[src/rtl/pc_pkg.sv]
// Shared definitions for the program-counter sequencer and its return-address stack.
// Latency: n/a (types and constants only).
// Backpressure: n/a.
package pc_pkg;

  localparam int PC_WIDTH_DEF  = 32;
  localparam int RAS_DEPTH_DEF = 8;

  // Source of the next PC value, resolved by the priority select in the top level.
  typedef enum logic [2:0] {
    PCSEL_INC  = 3'd0,
    PCSEL_BR   = 3'd1,
    PCSEL_JMP  = 3'd2,
    PCSEL_CALL = 3'd3,
    PCSEL_RET  = 3'd4,
    PCSEL_HOLD = 3'd5
  } pcsel_t;

endpackage

[src/rtl/pc_ras.sv]
// Circular return-address stack: push/pop one entry per edge, oldest entry overwritten when full.
// Latency: push/pop take effect at the next negedge clk; top_data/empty/full are registered-state derived.
// Backpressure: none; push when full or pop when empty raise err_evt for one cycle instead of stalling.
// Ports: clk, rst (sync, active-high), push, pop, push_data -> top_data, empty, full, err_evt.
module pc_ras #(
  parameter int WIDTH = pc_pkg::PC_WIDTH_DEF,
  parameter int DEPTH = pc_pkg::RAS_DEPTH_DEF
) (
  input  logic             clk,
  input  logic             rst,
  input  logic             push,
  input  logic             pop,
  input  logic [WIDTH-1:0] push_data,
  output logic [WIDTH-1:0] top_data,
  output logic             empty,
  output logic             full,
  output logic             err_evt
);

  localparam int PW = (DEPTH > 1) ? $clog2(DEPTH) : 1;
  localparam int CW = $clog2(DEPTH + 1);

  logic [WIDTH-1:0] mem [DEPTH];
  logic [PW-1:0]    top;
  logic [CW-1:0]    count;
  logic [PW-1:0]    top_inc;
  logic [PW-1:0]    top_dec;

  // Explicit wrap so non-power-of-two depths stay inside the array.
  always_comb begin
    top_inc = (top == PW'(DEPTH - 1)) ? '0 : top + PW'(1);
    top_dec = (top == '0) ? PW'(DEPTH - 1) : top - PW'(1);
  end

  assign empty    = (count == '0);
  assign full     = (count == CW'(DEPTH));
  assign top_data = mem[top];
  assign err_evt  = (push && full) || (pop && empty);

  // top points at the newest entry; when full, top_inc is the oldest slot,
  // so a push there drops the oldest address and the count saturates.
  always_ff @(negedge clk) begin
    if (rst) begin
      top   <= PW'(DEPTH - 1);
      count <= '0;
    end else if (push) begin
      top <= top_inc;
      if (!full) count <= count + CW'(1);
    end else if (pop && !empty) begin
      top   <= top_dec;
      count <= count - CW'(1);
    end
  end

  // Contents need no reset; validity is tracked by count.
  always_ff @(negedge clk) begin
    if (push && !rst) mem[top_inc] <= push_data;
  end

endmodule

[src/rtl/pc_sequencer.sv]
// Program-counter sequencer: increment, relative branch, jump, call/return with hardware RAS.
// Latency: one edge; next_pc is combinational and loaded into pc at the next negedge clk.
// Backpressure: stall holds pc, stack and flags; all other requests that cycle are dropped.
// Ports: clk, rst, stall, branch_en/branch_offset, jump_en, call_en, ret_en, jump_target
//        -> pc, next_pc, ras_empty, ras_full, ras_err (sticky until rst).
module pc_sequencer
  import pc_pkg::*;
#(
  parameter int               WIDTH        = PC_WIDTH_DEF,
  parameter int               RAS_DEPTH    = RAS_DEPTH_DEF,
  parameter logic [WIDTH-1:0] RESET_VECTOR = '0
) (
  input  logic             clk,
  input  logic             rst,
  input  logic             stall,
  input  logic             branch_en,
  input  logic [WIDTH-1:0] branch_offset,
  input  logic             jump_en,
  input  logic             call_en,
  input  logic             ret_en,
  input  logic [WIDTH-1:0] jump_target,
  output logic [WIDTH-1:0] pc,
  output logic [WIDTH-1:0] next_pc,
  output logic             ras_empty,
  output logic             ras_full,
  output logic             ras_err
);

  pcsel_t           sel;
  logic [WIDTH-1:0] pc_inc;
  logic [WIDTH-1:0] pc_br;
  logic [WIDTH-1:0] ras_top;
  logic             ras_push;
  logic             ras_pop;
  logic             ras_err_evt;

  assign pc_inc = pc + WIDTH'(1);
  assign pc_br  = pc + branch_offset;

  always_comb begin
    sel = PCSEL_INC;
    if (stall)          sel = PCSEL_HOLD;
    else if (ret_en)    sel = PCSEL_RET;
    else if (call_en)   sel = PCSEL_CALL;
    else if (jump_en)   sel = PCSEL_JMP;
    else if (branch_en) sel = PCSEL_BR;
  end

  always_comb begin
    next_pc = pc_inc;
    if (rst) begin
      next_pc = RESET_VECTOR;
    end else begin
      case (sel)
        PCSEL_HOLD: next_pc = pc;
        // Underflowing return falls through to sequential execution.
        PCSEL_RET:  next_pc = ras_empty ? pc_inc : ras_top;
        PCSEL_CALL: next_pc = jump_target;
        PCSEL_JMP:  next_pc = jump_target;
        PCSEL_BR:   next_pc = pc_br;
        default:    next_pc = pc_inc;
      endcase
    end
  end

  // Reset discards any same-cycle request, so the stack never moves during rst.
  assign ras_push = !rst && (sel == PCSEL_CALL);
  assign ras_pop  = !rst && (sel == PCSEL_RET);

  pc_ras #(
    .WIDTH (WIDTH),
    .DEPTH (RAS_DEPTH)
  ) u_ras (
    .clk       (clk),
    .rst       (rst),
    .push      (ras_push),
    .pop       (ras_pop),
    .push_data (pc_inc),
    .top_data  (ras_top),
    .empty     (ras_empty),
    .full      (ras_full),
    .err_evt   (ras_err_evt)
  );

  always_ff @(negedge clk) begin
    if (rst) begin
      pc      <= RESET_VECTOR;
      ras_err <= 1'b0;
    end else begin
      pc <= next_pc;
      if (ras_err_evt) ras_err <= 1'b1;
    end
  end

endmodule

[config.mk]
export PLATFORM = asap7
export DESIGN_NAME = pc_sequencer
export DESIGN_NICKNAME = d
export VERILOG_FILES = /design/src/rtl/pc_pkg.sv /design/src/rtl/pc_ras.sv /design/src/rtl/pc_sequencer.sv
export SDC_FILE = /design/constraint.sdc
export NUM_CORES = 1
export LEC_CHECK = 0
export ABC_AREA = 0
export BUFFER_PORTS_ARGS = -buffer_cell BUFx3_ASAP7_75t_R
export CAP_MARGIN = 20
export CORE_MARGIN = 2
export CORE_UTILIZATION = 25
export CORNER = TC
export CTS_CLUSTER_DIAMETER = 15
export CTS_CLUSTER_SIZE = 24
export DETAILED_ROUTE_END_ITERATION = 10
export SLEW_MARGIN = 20
export SYNTH_ARGS = -nofsm -noshare
export SYNTH_HDL_FRONTEND = slang
export SYNTH_HIERARCHICAL = 1
export SYNTH_MINIMUM_KEEP_SIZE = 0
export SYNTH_SLANG_ARGS = --single-unit
export TNS_END_PERCENT = 20
[constraint.sdc]
# times in ps, capacitances in fF
create_clock -name clk -period 565 [get_ports clk]
set_clock_uncertainty 20 [all_clocks]
set_input_delay 28.25 -clock clk [delete_from_list [all_inputs] [get_ports clk]]
set_output_delay 28.25 -clock clk [all_outputs]
set_load 1 [all_outputs]
==> flow_metrics.tcl, run 1 <==
set metrics [dict create \
    run_status "finished, violations left" \
    violations_in_the_final_reports "setup timing" \
    finalNetCount 2742 \
    syn_to_final_growth_pct 28.12 \
    hold_path_startpoint "ras_err$_SDFFE_NP0P_" \
    antenna_cells 0 \
    number_of_register_bits_inferred_by_synthesis 299 \
    synthDominantCellAreaShare_pct 33.53 \
    drive_gt1_share_pct 51.53 \
    cellLeakagePower_nw 385.0 \
    critPathKind "reg2out" \
    holdCritPathClass "reg2reg" \
    detail_route.wl_per_cell_um 2.499 \
    vias 20720 \
    detail_route.first_pass.iterations 4 \
    drcViolationCount 0 \
    timing.critical_path.from_type "flop" \
    timing.slew.headroom_pct 66.70 \
    synth_nets 2128 \
    crit_arrival_ps 803 \
    grt_pass1_wl_mm 10.87 \
    gpl.final_weighted_congestion 0.5823 \
    yosysTopAreaCell "DFFLQNx1" \
    synthArstFlopShare_pct 0 \
    top_layer "M5" \
    dominantRegCellSynth "DFFLQNx1" \
    final_number_of_max_transition_violations 0 \
    yosys_warnings 33 \
    numCtsBuffers 16 \
    post_cts_hold_buffer_count 0 \
    cpMostUsedCell "OR5x1" \
    place.port_buffers 137 \
    ir_worst_vdd_uv 2371 \
    io_pins 138 \
    timing.rr.end "pc[27]$_SDFF_NP0_" \
    grt_max_degree 57 \
    post-synth-top-count-cell "DFFLQNx1" \
    drt-m2-wl_mm 2.991 \
    max-clock-path-buffers 3 \
    critical_path.max_fanout 4 \
    final_core_util_pct 32.49 \
    floorplan.die_area_mm2 0.001314 \
    clk-insertion-delay-late_ps 93 \
    post_synth_inst_count 2055 \
    effective_utilization_at_floorplan_pct 25.36 \
    first_iter_violations 449 \
    min_delay_worst_endpoint "ras_err$_SDFFE_NP0P_" \
    critical-path-max-stage-delay_ps 60 \
    route.final.wire_length_mm 7.421 \
    crit_required_ps 517 \
    grt_overflow 0 \
    dr_wl_m4_um 621 \
    reg2reg_depth 14 \
    synthTopCellsByArea "DFFLQNx1 34%, AO21x1 8.4%, NOR2x1 8.0%" \
    std_cell_rows 118 \
    cellPowerDensity_mw_per_mm2 5070 \
    worst-r2r-setup-slack_ps 96 \
    worst_hold_check_slack_ps 52.26 \
    path_cells "OR5x1 > OR5x1 > OR4x1 > OR3x1 > OA21x2 > AO221x1 > OR5x1 > OA211x2 > BUFx3" \
    root_buffer "BUFx8" \
    seq_area_frac_synth_pct 33.53 \
    timing.setup.tns_ps -8208 \
    synth_top_cells_by_count "299 x DFFLQNx1, 251 x AO21x1, 238 x NOR2x1" \
    die_w_um 36.25 \
    yosys.cell_types.count 44 \
    clock-sinks 299 \
    critPathSlowestCell "OR5x1" \
    placed_cell_area_um2 321.5 \
    worst_hold_path.num_cells 2 \
    place.detailed.hpwl_mm 5.739 \
    max_slew.worst_pin.slew_ps 106.6 \
    gr-usage-all-layers_pct 6.544 \
    chip_height_um 36.25 \
    finalInstanceArea_um2 333.1 \
    cp_top_family "simple AND/OR/NAND/NOR gates" \
    post_syn_area_um2 260.0 \
    grt_pass1_vias 18420 \
    clock_pin_slew_on_the_worst_setup_and_hold_paths_ps 17 \
    setup_ws_ps -286.5 \
    grt_setup_unrepaired "yes" \
    critical_path.n_buffers_inverters 1 \
    final_hold_viol_count 0 \
    clock_tree.htree_level_count 1 \
    setup-violations-final 49 \
    nFillCells 4706 \
    max-cap-violations 0 \
    synth.avg_cell_area_um2 0.1265 \
    wl_m3_mm 3.582 \
    worstSetupEndpointType "output pin" \
    critical_path.reg2reg.startpoint "pc[4]$_SDFF_NP0_" \
    via_per_inst 6.976 \
    coreArea_mm2 0.001025 \
    cts_tree "done" \
    ant_nets 0 \
]
## metrics by stage
| step | power (mW) | setup slack [ps] | instances |
|---|---|---|---|
| global placement | 1.277 | -198.7 | 2930 |
| detailed placement | 1.276 | -200.2 | 2930 |
| floorplan | 1.079 | -222.8 | 2055 |
| finish | 1.689 | -286.5 | 2970 |
| global route | 1.734 | -301.6 | 2970 |
| CTS | 1.692 | -294.1 | 2964 |
## repair_timing
| action | in CTS | in global routing |
|---|---|---|
| setup buffers | 11 | 7 |
| pin swaps | 33 | 27 |
| resized for setup | 90 | 26 |
| endpoints found under the setup margin | 68 | 72 |
| gates cloned | 0 | 0 |
## cells by family after synthesis
group / count (synthesis) / share of synthesized area (%)
compound gates: 680 / 28.19
simple gates: 676 / 23.61
buf+inv: 304 / 8.910
flops: 299 / 33.53
xor+xnor: 76 / 4.688
fa+ha+maj: 20 / 1.065
## registers in the layout, indices dropped and copies added (netlist names), named ones only
register,cells
ras_err,1
u_ras/count,4
pc,32
u_ras/top,3
u_ras/mem,256
## metal layers
metal | track usage, % | vias to the layer above
M1 | - | 8283
M2 | 15.35 | 11300
M3 | 13.53 | 1015
M4 | 1.503 | 125
M5 | 1.245 | 0
M6 | 0 | 0
M7 | 0 | -
## worst max-delay path by stage
stage,startpoint,to,slack [ps],cells after the start
finish,pc[4]$_SDFF_NP0_,next_pc[28],-287,9
global route,pc[1]$_SDFF_NP0_,next_pc[28],-302,9
CTS,pc[4]$_SDFF_NP0_,next_pc[28],-294,9
detailed placement,pc[0]$_SDFF_NP0_,next_pc[28],-200,9
global placement,pc[0]$_SDFF_NP0_,next_pc[28],-199,9
floorplan,pc[0]$_SDFF_NP0_,next_pc[28],-223,10
## area by class of cell
type | instances | area [um2] | area share, %
multi-input cells | 1452 | 151.1 | 45.37
flip-flops and latches | 299 | 87.31 | 26.21
clock inverters | 2 | 0.3937 | 0.1182
well taps | 296 | 8.631 | 2.591
clock buffers | 21 | 5.307 | 1.593
repair buffers | 734 | 72.29 | 21.70
inverters | 166 | 8.063 | 2.420
## worst min-delay path, cell delays in order (launching register included)
cell      delay (ps)
DFFLQNx1          53
INVx1             12
OA21x2            21
## power by group
part,internal [mW],switching [mW]
Clock,0.198,0.218
Sequential,0.708,0.0369
Combinational,0.316,0.211
## placed cells by master (no fill, tap or decap), types with 56 or more instances in the layout
master,netlist,routed
XNOR2x2,59,59
OA211x2,131,131
AO21x1,251,250
AND2x2,94,89
BUFx3,18,625
OR3x1,60,60
OR2x2,57,57
NOR2x1,238,227
BUFx6f,13,97
OA21x2,101,101
INVx1,161,132
AO21x2,55,56
NAND2x1,148,146
DFFLQNx1,299,293
Note: power is estimated with default switching activity, not from simulation.
==> inputs of run 2 (changes only) <==
CORE_ASPECT_RATIO = 0.7   (was not set)
CORE_MARGIN = not set   (was 2)
==> run 2 against run 1 <==
Routed wire length fell by 1.8%. Worst setup slack got worse by 9.7 ps. Non-clock buffer count rose by 2. Sequential share of layout area rose by 0.19 points. Clock-buffer cell count rose by 3. Critical path depth rose by 2. Flip-flop and latch count did not move. Core utilization fell by 0.37 points. The flow still finishes with violations (setup timing). Cell area fell by 0.78%. Total power rose by 1.0%. Clock power rose by 4%.
==> flow_metrics.tcl, run 2 (same netlist as run 1, synthesis figures left out) <==
set metrics [dict create \
    run_status "finished, violations left" \
    violations_in_the_final_reports "setup timing" \
    hold_path_startpoint "ras_err$_SDFFE_NP0P_" \
    setup_ws_ps -296.3 \
    syn_to_final_growth_pct 27.11 \
    reg2reg_depth 11 \
    timing.setup.tns_ps -8510 \
    gpl.final_weighted_congestion 0.5937 \
    first_iter_violations 500 \
    max-cap-violations 0 \
    max_slew.worst_pin.slew_ps 103.6 \
    min_delay_worst_endpoint "ras_err$_SDFFE_NP0P_" \
    grt_max_degree 58 \
    holdCritPathClass "reg2reg" \
    layout.cells.most_common "BUFx3" \
    max-clock-path-buffers 3 \
    place.port_buffers 137 \
    coreArea_mm2 0.001029 \
    grt_setup_unrepaired "yes" \
    final_hold_viol_count 0 \
    critPathKind "reg2out" \
    finalInstanceArea_um2 330.5 \
    critical_path.max_fanout 3 \
    timing.critical_path.from_type "flop" \
    crit_arrival_ps 813 \
    die_w_um 40.55 \
    io_pins 138 \
    gr-usage-all-layers_pct 7.265 \
    timing.slew.headroom_pct 67.62 \
    critical_path.reg2reg.startpoint "pc[0]$_SDFF_NP0_" \
    vias 20940 \
    final_core_util_pct 32.11 \
    cellPowerDensity_mw_per_mm2 5162 \
    detail_route.wl_per_cell_um 2.490 \
    worstSetupEndpointType "output pin" \
    crit_required_ps 517 \
    dr_wl_m4_um 614 \
    final_number_of_max_transition_violations 0 \
    detail_route.first_pass.iterations 4 \
    std_cell_rows 99 \
    floorplan.die_area_mm2 0.001175 \
    largestRegisters "u_ras/mem: 256 flops, pc: 32 flops, u_ras/count: 4 flops" \
    place.detailed.hpwl_mm 5.549 \
    timing.rr.end "pc[25]$_SDFF_NP0_" \
    wl_m3_mm 3.342 \
    cellLeakagePower_nw 379.9 \
    clock_tree.htree_level_count 1 \
    max_flop_register "u_ras/mem" \
    ir_worst_vdd_uv 2711 \
    mostFrequentLayoutCells "639 x BUFx3, 296 x DFFLQNx1, 249 x AO21x1, 227 x NOR2x1, 148 x NAND2x1" \
    largest_reg_flops 256 \
    placed_cell_area_um2 318.5 \
    cts_tree "done" \
    grt_overflow 0 \
    worst_hold_path.num_cells 2 \
    chip_height_um 28.98 \
    top_layer "M5" \
    drt-m2-wl_mm 3.119 \
    grt_pass1_vias 18230 \
    route.final.wire_length_mm 7.289 \
    worst-r2r-setup-slack_ps 116 \
    clk-insertion-delay-late_ps 97 \
    via_per_inst 7.153 \
    finalNetCount 2744 \
    drcViolationCount 0 \
    post_cts_hold_buffer_count 0 \
    drive_gt1_share_pct 51.51 \
    grt_pass1_wl_mm 10.68 \
    setup-violations-final 53 \
    root_buffer "BUFx8" \
    numCtsBuffers 16 \
    ant_nets 0 \
    clock-sinks 299 \
    clock_pin_slew_on_the_worst_setup_and_hold_paths_ps 21 \
    antenna_cells 0 \
    effective_utilization_at_floorplan_pct 25.26 \
]
-- run 2: through the flow --
stage          instances  setup WS, ps  power [mW]  hold WS, ps
3_5_place_dp        2877        -215.1       1.277        47.88
6_report            2927        -296.3       1.706        51.74
4_1_cts             2918        -300.3       1.708        52.16
2_1_floorplan       2055        -222.8       1.079        45.29
3_3_place_gp        2877        -211.0       1.278        47.81
5_1_grt             2927        -308.6       1.751        53.03
-- run 2: worst max-delay path by stage --
| stage | start | endpoint | slack [ps] |
|---|---|---|---|
| 2_1_floorplan | pc[0]$_SDFF_NP0_ | next_pc[28] | -223 |
| 6_report | pc[0]$_SDFF_NP0_ | next_pc[21] | -296 |
| 3_5_place_dp | pc[0]$_SDFF_NP0_ | next_pc[28] | -215 |
| 4_1_cts | pc[1]$_SDFF_NP0_ | next_pc[21] | -300 |
| 5_1_grt | pc[1]$_SDFF_NP0_ | next_pc[21] | -309 |
| 3_3_place_gp | pc[0]$_SDFF_NP0_ | next_pc[28] | -211 |
-- run 2: report_power, final --
group          total [mW]  leakage, nW  switching (mW)  internal (mW)
Combinational       0.530          306           0.213          0.316
Sequential          0.743         65.0          0.0361          0.707
Clock               0.433         8.98           0.223          0.210
-- run 2: routing by layer --
metal	global-route usage, %	vias up
M7	0	-
M6	0	0
M5	1.259	0
M4	1.302	159
M3	14.27	1092
M2	18.46	11400
M1	-	8289
-- run 2: area by class of cell --
type / instances / area [um2]
flip-flops and latches: 299 / 87.26
inverters: 166 / 8.150
repair buffers: 736 / 70.77
fillers: 4663 / 698.7
multi-input cells: 1452 / 151.0
clock inverters: 2 / 0.4811
well taps: 248 / 7.232
clock buffers: 24 / 5.642
-- run 2: worst max-delay path, stage by stage, from the launching register on --
cell and delay, ps:
DFFLQNx2 66, OR5x1 50, OR5x1 56, OR4x1 52, BUFx3 26, OR3x1 36
AND2x4 24, AO21x1 20, AO21x1 20, AO21x1 24, OA211x2 39, BUFx3 21
-- run 2: repair_timing --
action,CTS,global route
pin swaps,32,25
gates resized for setup,93,21
setup buffers,15,9
hold endpoints to repair,0,0
endpoints found under the setup margin,75,75
==> inputs of run 3 (changes only) <==
CORE_UTILIZATION = 61   (was 25)
PLACE_DENSITY = 0.82   (was not set)
REMOVE_ABC_BUFFERS = 1   (was not set)
==> run 3 against run 2 <==
The flow still finishes with violations (setup timing). Flip-flop and latch count is the same. Worst setup slack improved by 5.0 ps. Core utilization grew 45 points. Total power fell by 1.8%. Cell count shrank 5.6%. Via count is 3.8% higher.
==> flow_metrics.tcl, run 3 (same netlist as run 1, synthesis figures left out) <==
set metrics [dict create \
    effective_utilization_at_floorplan_pct 62.08 \
    worst_hold_path.num_cells 2 \
    clock-sinks 299 \
    final_number_of_max_transition_violations 0 \
    finalInstanceArea_um2 322.6 \
    p_total_mw 1.675 \
    chip_height_um 19.27 \
    nFillCells 1897 \
    ant_nets 0 \
    floorplan.die_area_um2 514.1 \
    numCtsBuffers 16 \
    vias 21740 \
    crit_required_ps 517 \
    reg2reg_depth 13 \
    syn_to_final_growth_pct 24.08 \
    post_cts_hold_buffer_count 0 \
    detail_route.wl_per_cell_um 2.494 \
    gpl.final_weighted_congestion 0.6228 \
    largest_reg_flops 256 \
    die_w_um 26.68 \
    cellLeakagePower_nw 373.4 \
    grt_setup_unrepaired "yes" \
    std_cell_rows 63 \
    crit_arrival_ps 808 \
    mostFrequentLayoutCells "598 x BUFx3, 296 x DFFLQNx1, 249 x AO21x1, 238 x NOR2x1, 148 x NAND2x1" \
    crit_start "pc[0]$_SDFF_NP0_" \
    max_flop_register "u_ras/mem" \
    grt_overflow 0 \
    route.final.wire_length_mm 6.888 \
    max_slew.worst_pin.slew_ps 98.17 \
    placed_cell_area_um2 312.1 \
    critPathKind "reg2out" \
    finalNetCount 2705 \
    grt_pass1_vias 19770 \
    holdCritPathClass "reg2reg" \
    layout.cells.most_common "BUFx3" \
    first_iter_violations 572 \
    cts_tree "done" \
    timing.slew.headroom_pct 69.32 \
    antenna_cells 0 \
    coreArea_um2 418.9 \
    critPathCapture "next_pc[25]" \
    detail_route.first_pass.iterations 4 \
    gr-usage-all-layers_pct 15.76 \
    pre_cts_slack_ps -192.9 \
    worst-r2r-setup-slack_ps 103 \
    run_status "finished, violations left" \
    final_hold_viol_count 0 \
    timing.critical_path.from_type "flop" \
    grt_max_degree 58 \
    clock_tree.htree_level_count 1 \
    drive_gt1_share_pct 49.96 \
    place.detailed.hpwl_mm 5.124 \
    clock_pin_slew_on_the_worst_setup_and_hold_paths_ps 18 \
    io_pins 138 \
    critical_path.max_fanout 4 \
    critical_path.reg2reg.startpoint "pc[0]$_SDFF_NP0_" \
    cellPowerDensity_mw_per_mm2 5193 \
    violations_in_the_final_reports "setup timing" \
    largestRegisters "u_ras/mem: 256 flops, pc: 32 flops, u_ras/count: 4 flops" \
    setup-violations-final 50 \
    grt_pass1_wl_mm 10.40 \
    place.port_buffers 137 \
    ir_worst_vdd_uv 3618 \
    timing.rr.end "pc[27]$_SDFF_NP0_" \
    root_buffer "BUFx8" \
    max-cap-violations 0 \
    setup_ws_ps -291.3 \
    drcViolationCount 0 \
    worstSetupEndpointType "output pin" \
    via_per_inst 7.870 \
    clk-insertion-delay-late_ps 94 \
    max-clock-path-buffers 3 \
]
[run 3: cell count changes in the layout (fill, tap and decap cells not counted), sizes merged]
| cell | before | now |
|---|---|---|
| INV | 167 | 166 |
| BUF | 760 | 718 |
[run 3: per-layer routing]
| layer | share of wire [%] | vias up | wire (um) | GRT usage, % |
|---|---|---|---|---|
| M1 | - | 8207 | - | - |
| M2 | 33 | 11460 | 2296 | 37.88 |
| M3 | 48 | 1878 | 3310 | 32.48 |
| M4 | 16 | 194 | 1103 | 3.552 |
| M5 | 2.6 | 0 | 177 | 2.439 |
| M6 | 0 | 0 | 0 | 0.01211 |
| M7 | 0 | - | 0 | 0.03324 |
[run 3: critical path, stage by stage (launching register included)]
cell and delay (ps):
DFFLQNx1 69, OR5x1 51, OR5x1 57, OR4x1 53, OR3x1 39, BUFx3 24, XNOR2x2 32, OAI21x1 14
OR5x1 57, NAND2x1 17, BUFx3 19
[run 3: where the power goes]
part	leakage [nW]	switching (mW)	internal, mW
Sequential	65.0	0.0382	0.708
Clock	8.40	0.215	0.198
Combinational	300	0.209	0.307
Total	373	0.462	1.21
[run 3: worst min path at each step]
stage	slack, ps	startpoint	end
floorplan	45	rst	next_pc[20]
global placement	47	u_ras/mem[1][31]$_DFFE_NP_	u_ras/mem[1][31]$_DFFE_NP_
detailed placement	48	u_ras/mem[1][31]$_DFFE_NP_	u_ras/mem[1][31]$_DFFE_NP_
CTS	53	u_ras/mem[1][16]$_DFFE_NP_	u_ras/mem[1][16]$_DFFE_NP_
global route	54	u_ras/mem[6][26]$_DFFE_NP_	u_ras/mem[6][26]$_DFFE_NP_
finish	52	u_ras/mem[1][16]$_DFFE_NP_	u_ras/mem[1][16]$_DFFE_NP_
[run 3: stage by stage]
stage               TNS (ps)  utilization (%)  instances  hold WS [ps]
floorplan            -109805                -       1917         44.64
global placement       -9065            74.52       2728         47.31
detailed placement     -9437            74.52       2728         48.20
CTS                    -8287            76.51       2757         52.62
global route           -8860            77.03       2762         54.15
finish                 -8452            77.03       2762         52.09
[run 3: repair_timing]
action | in CTS | in global routing
pin swaps | 50 | 29
gates cloned | 0 | 0
gates resized for setup | 54 | 44
setup endpoints to repair | 61 | 74
setup buffers | 7 | 5
[run 3: final cells by class]
| cell class | instances | area (um2) | area share (%) |
|---|---|---|---|
| Multi-Input combinational cell | 1452 | 150.1 | 46.52 |
| Sequential cell | 299 | 87.26 | 27.05 |
| Timing Repair Buffer | 697 | 68.03 | 21.09 |
| Inverter | 166 | 7.859 | 2.436 |
| Clock buffer | 21 | 5.307 | 1.645 |
| Tap cell | 126 | 3.674 | 1.139 |
| Clock inverter | 1 | 0.4082 | 0.1265 |
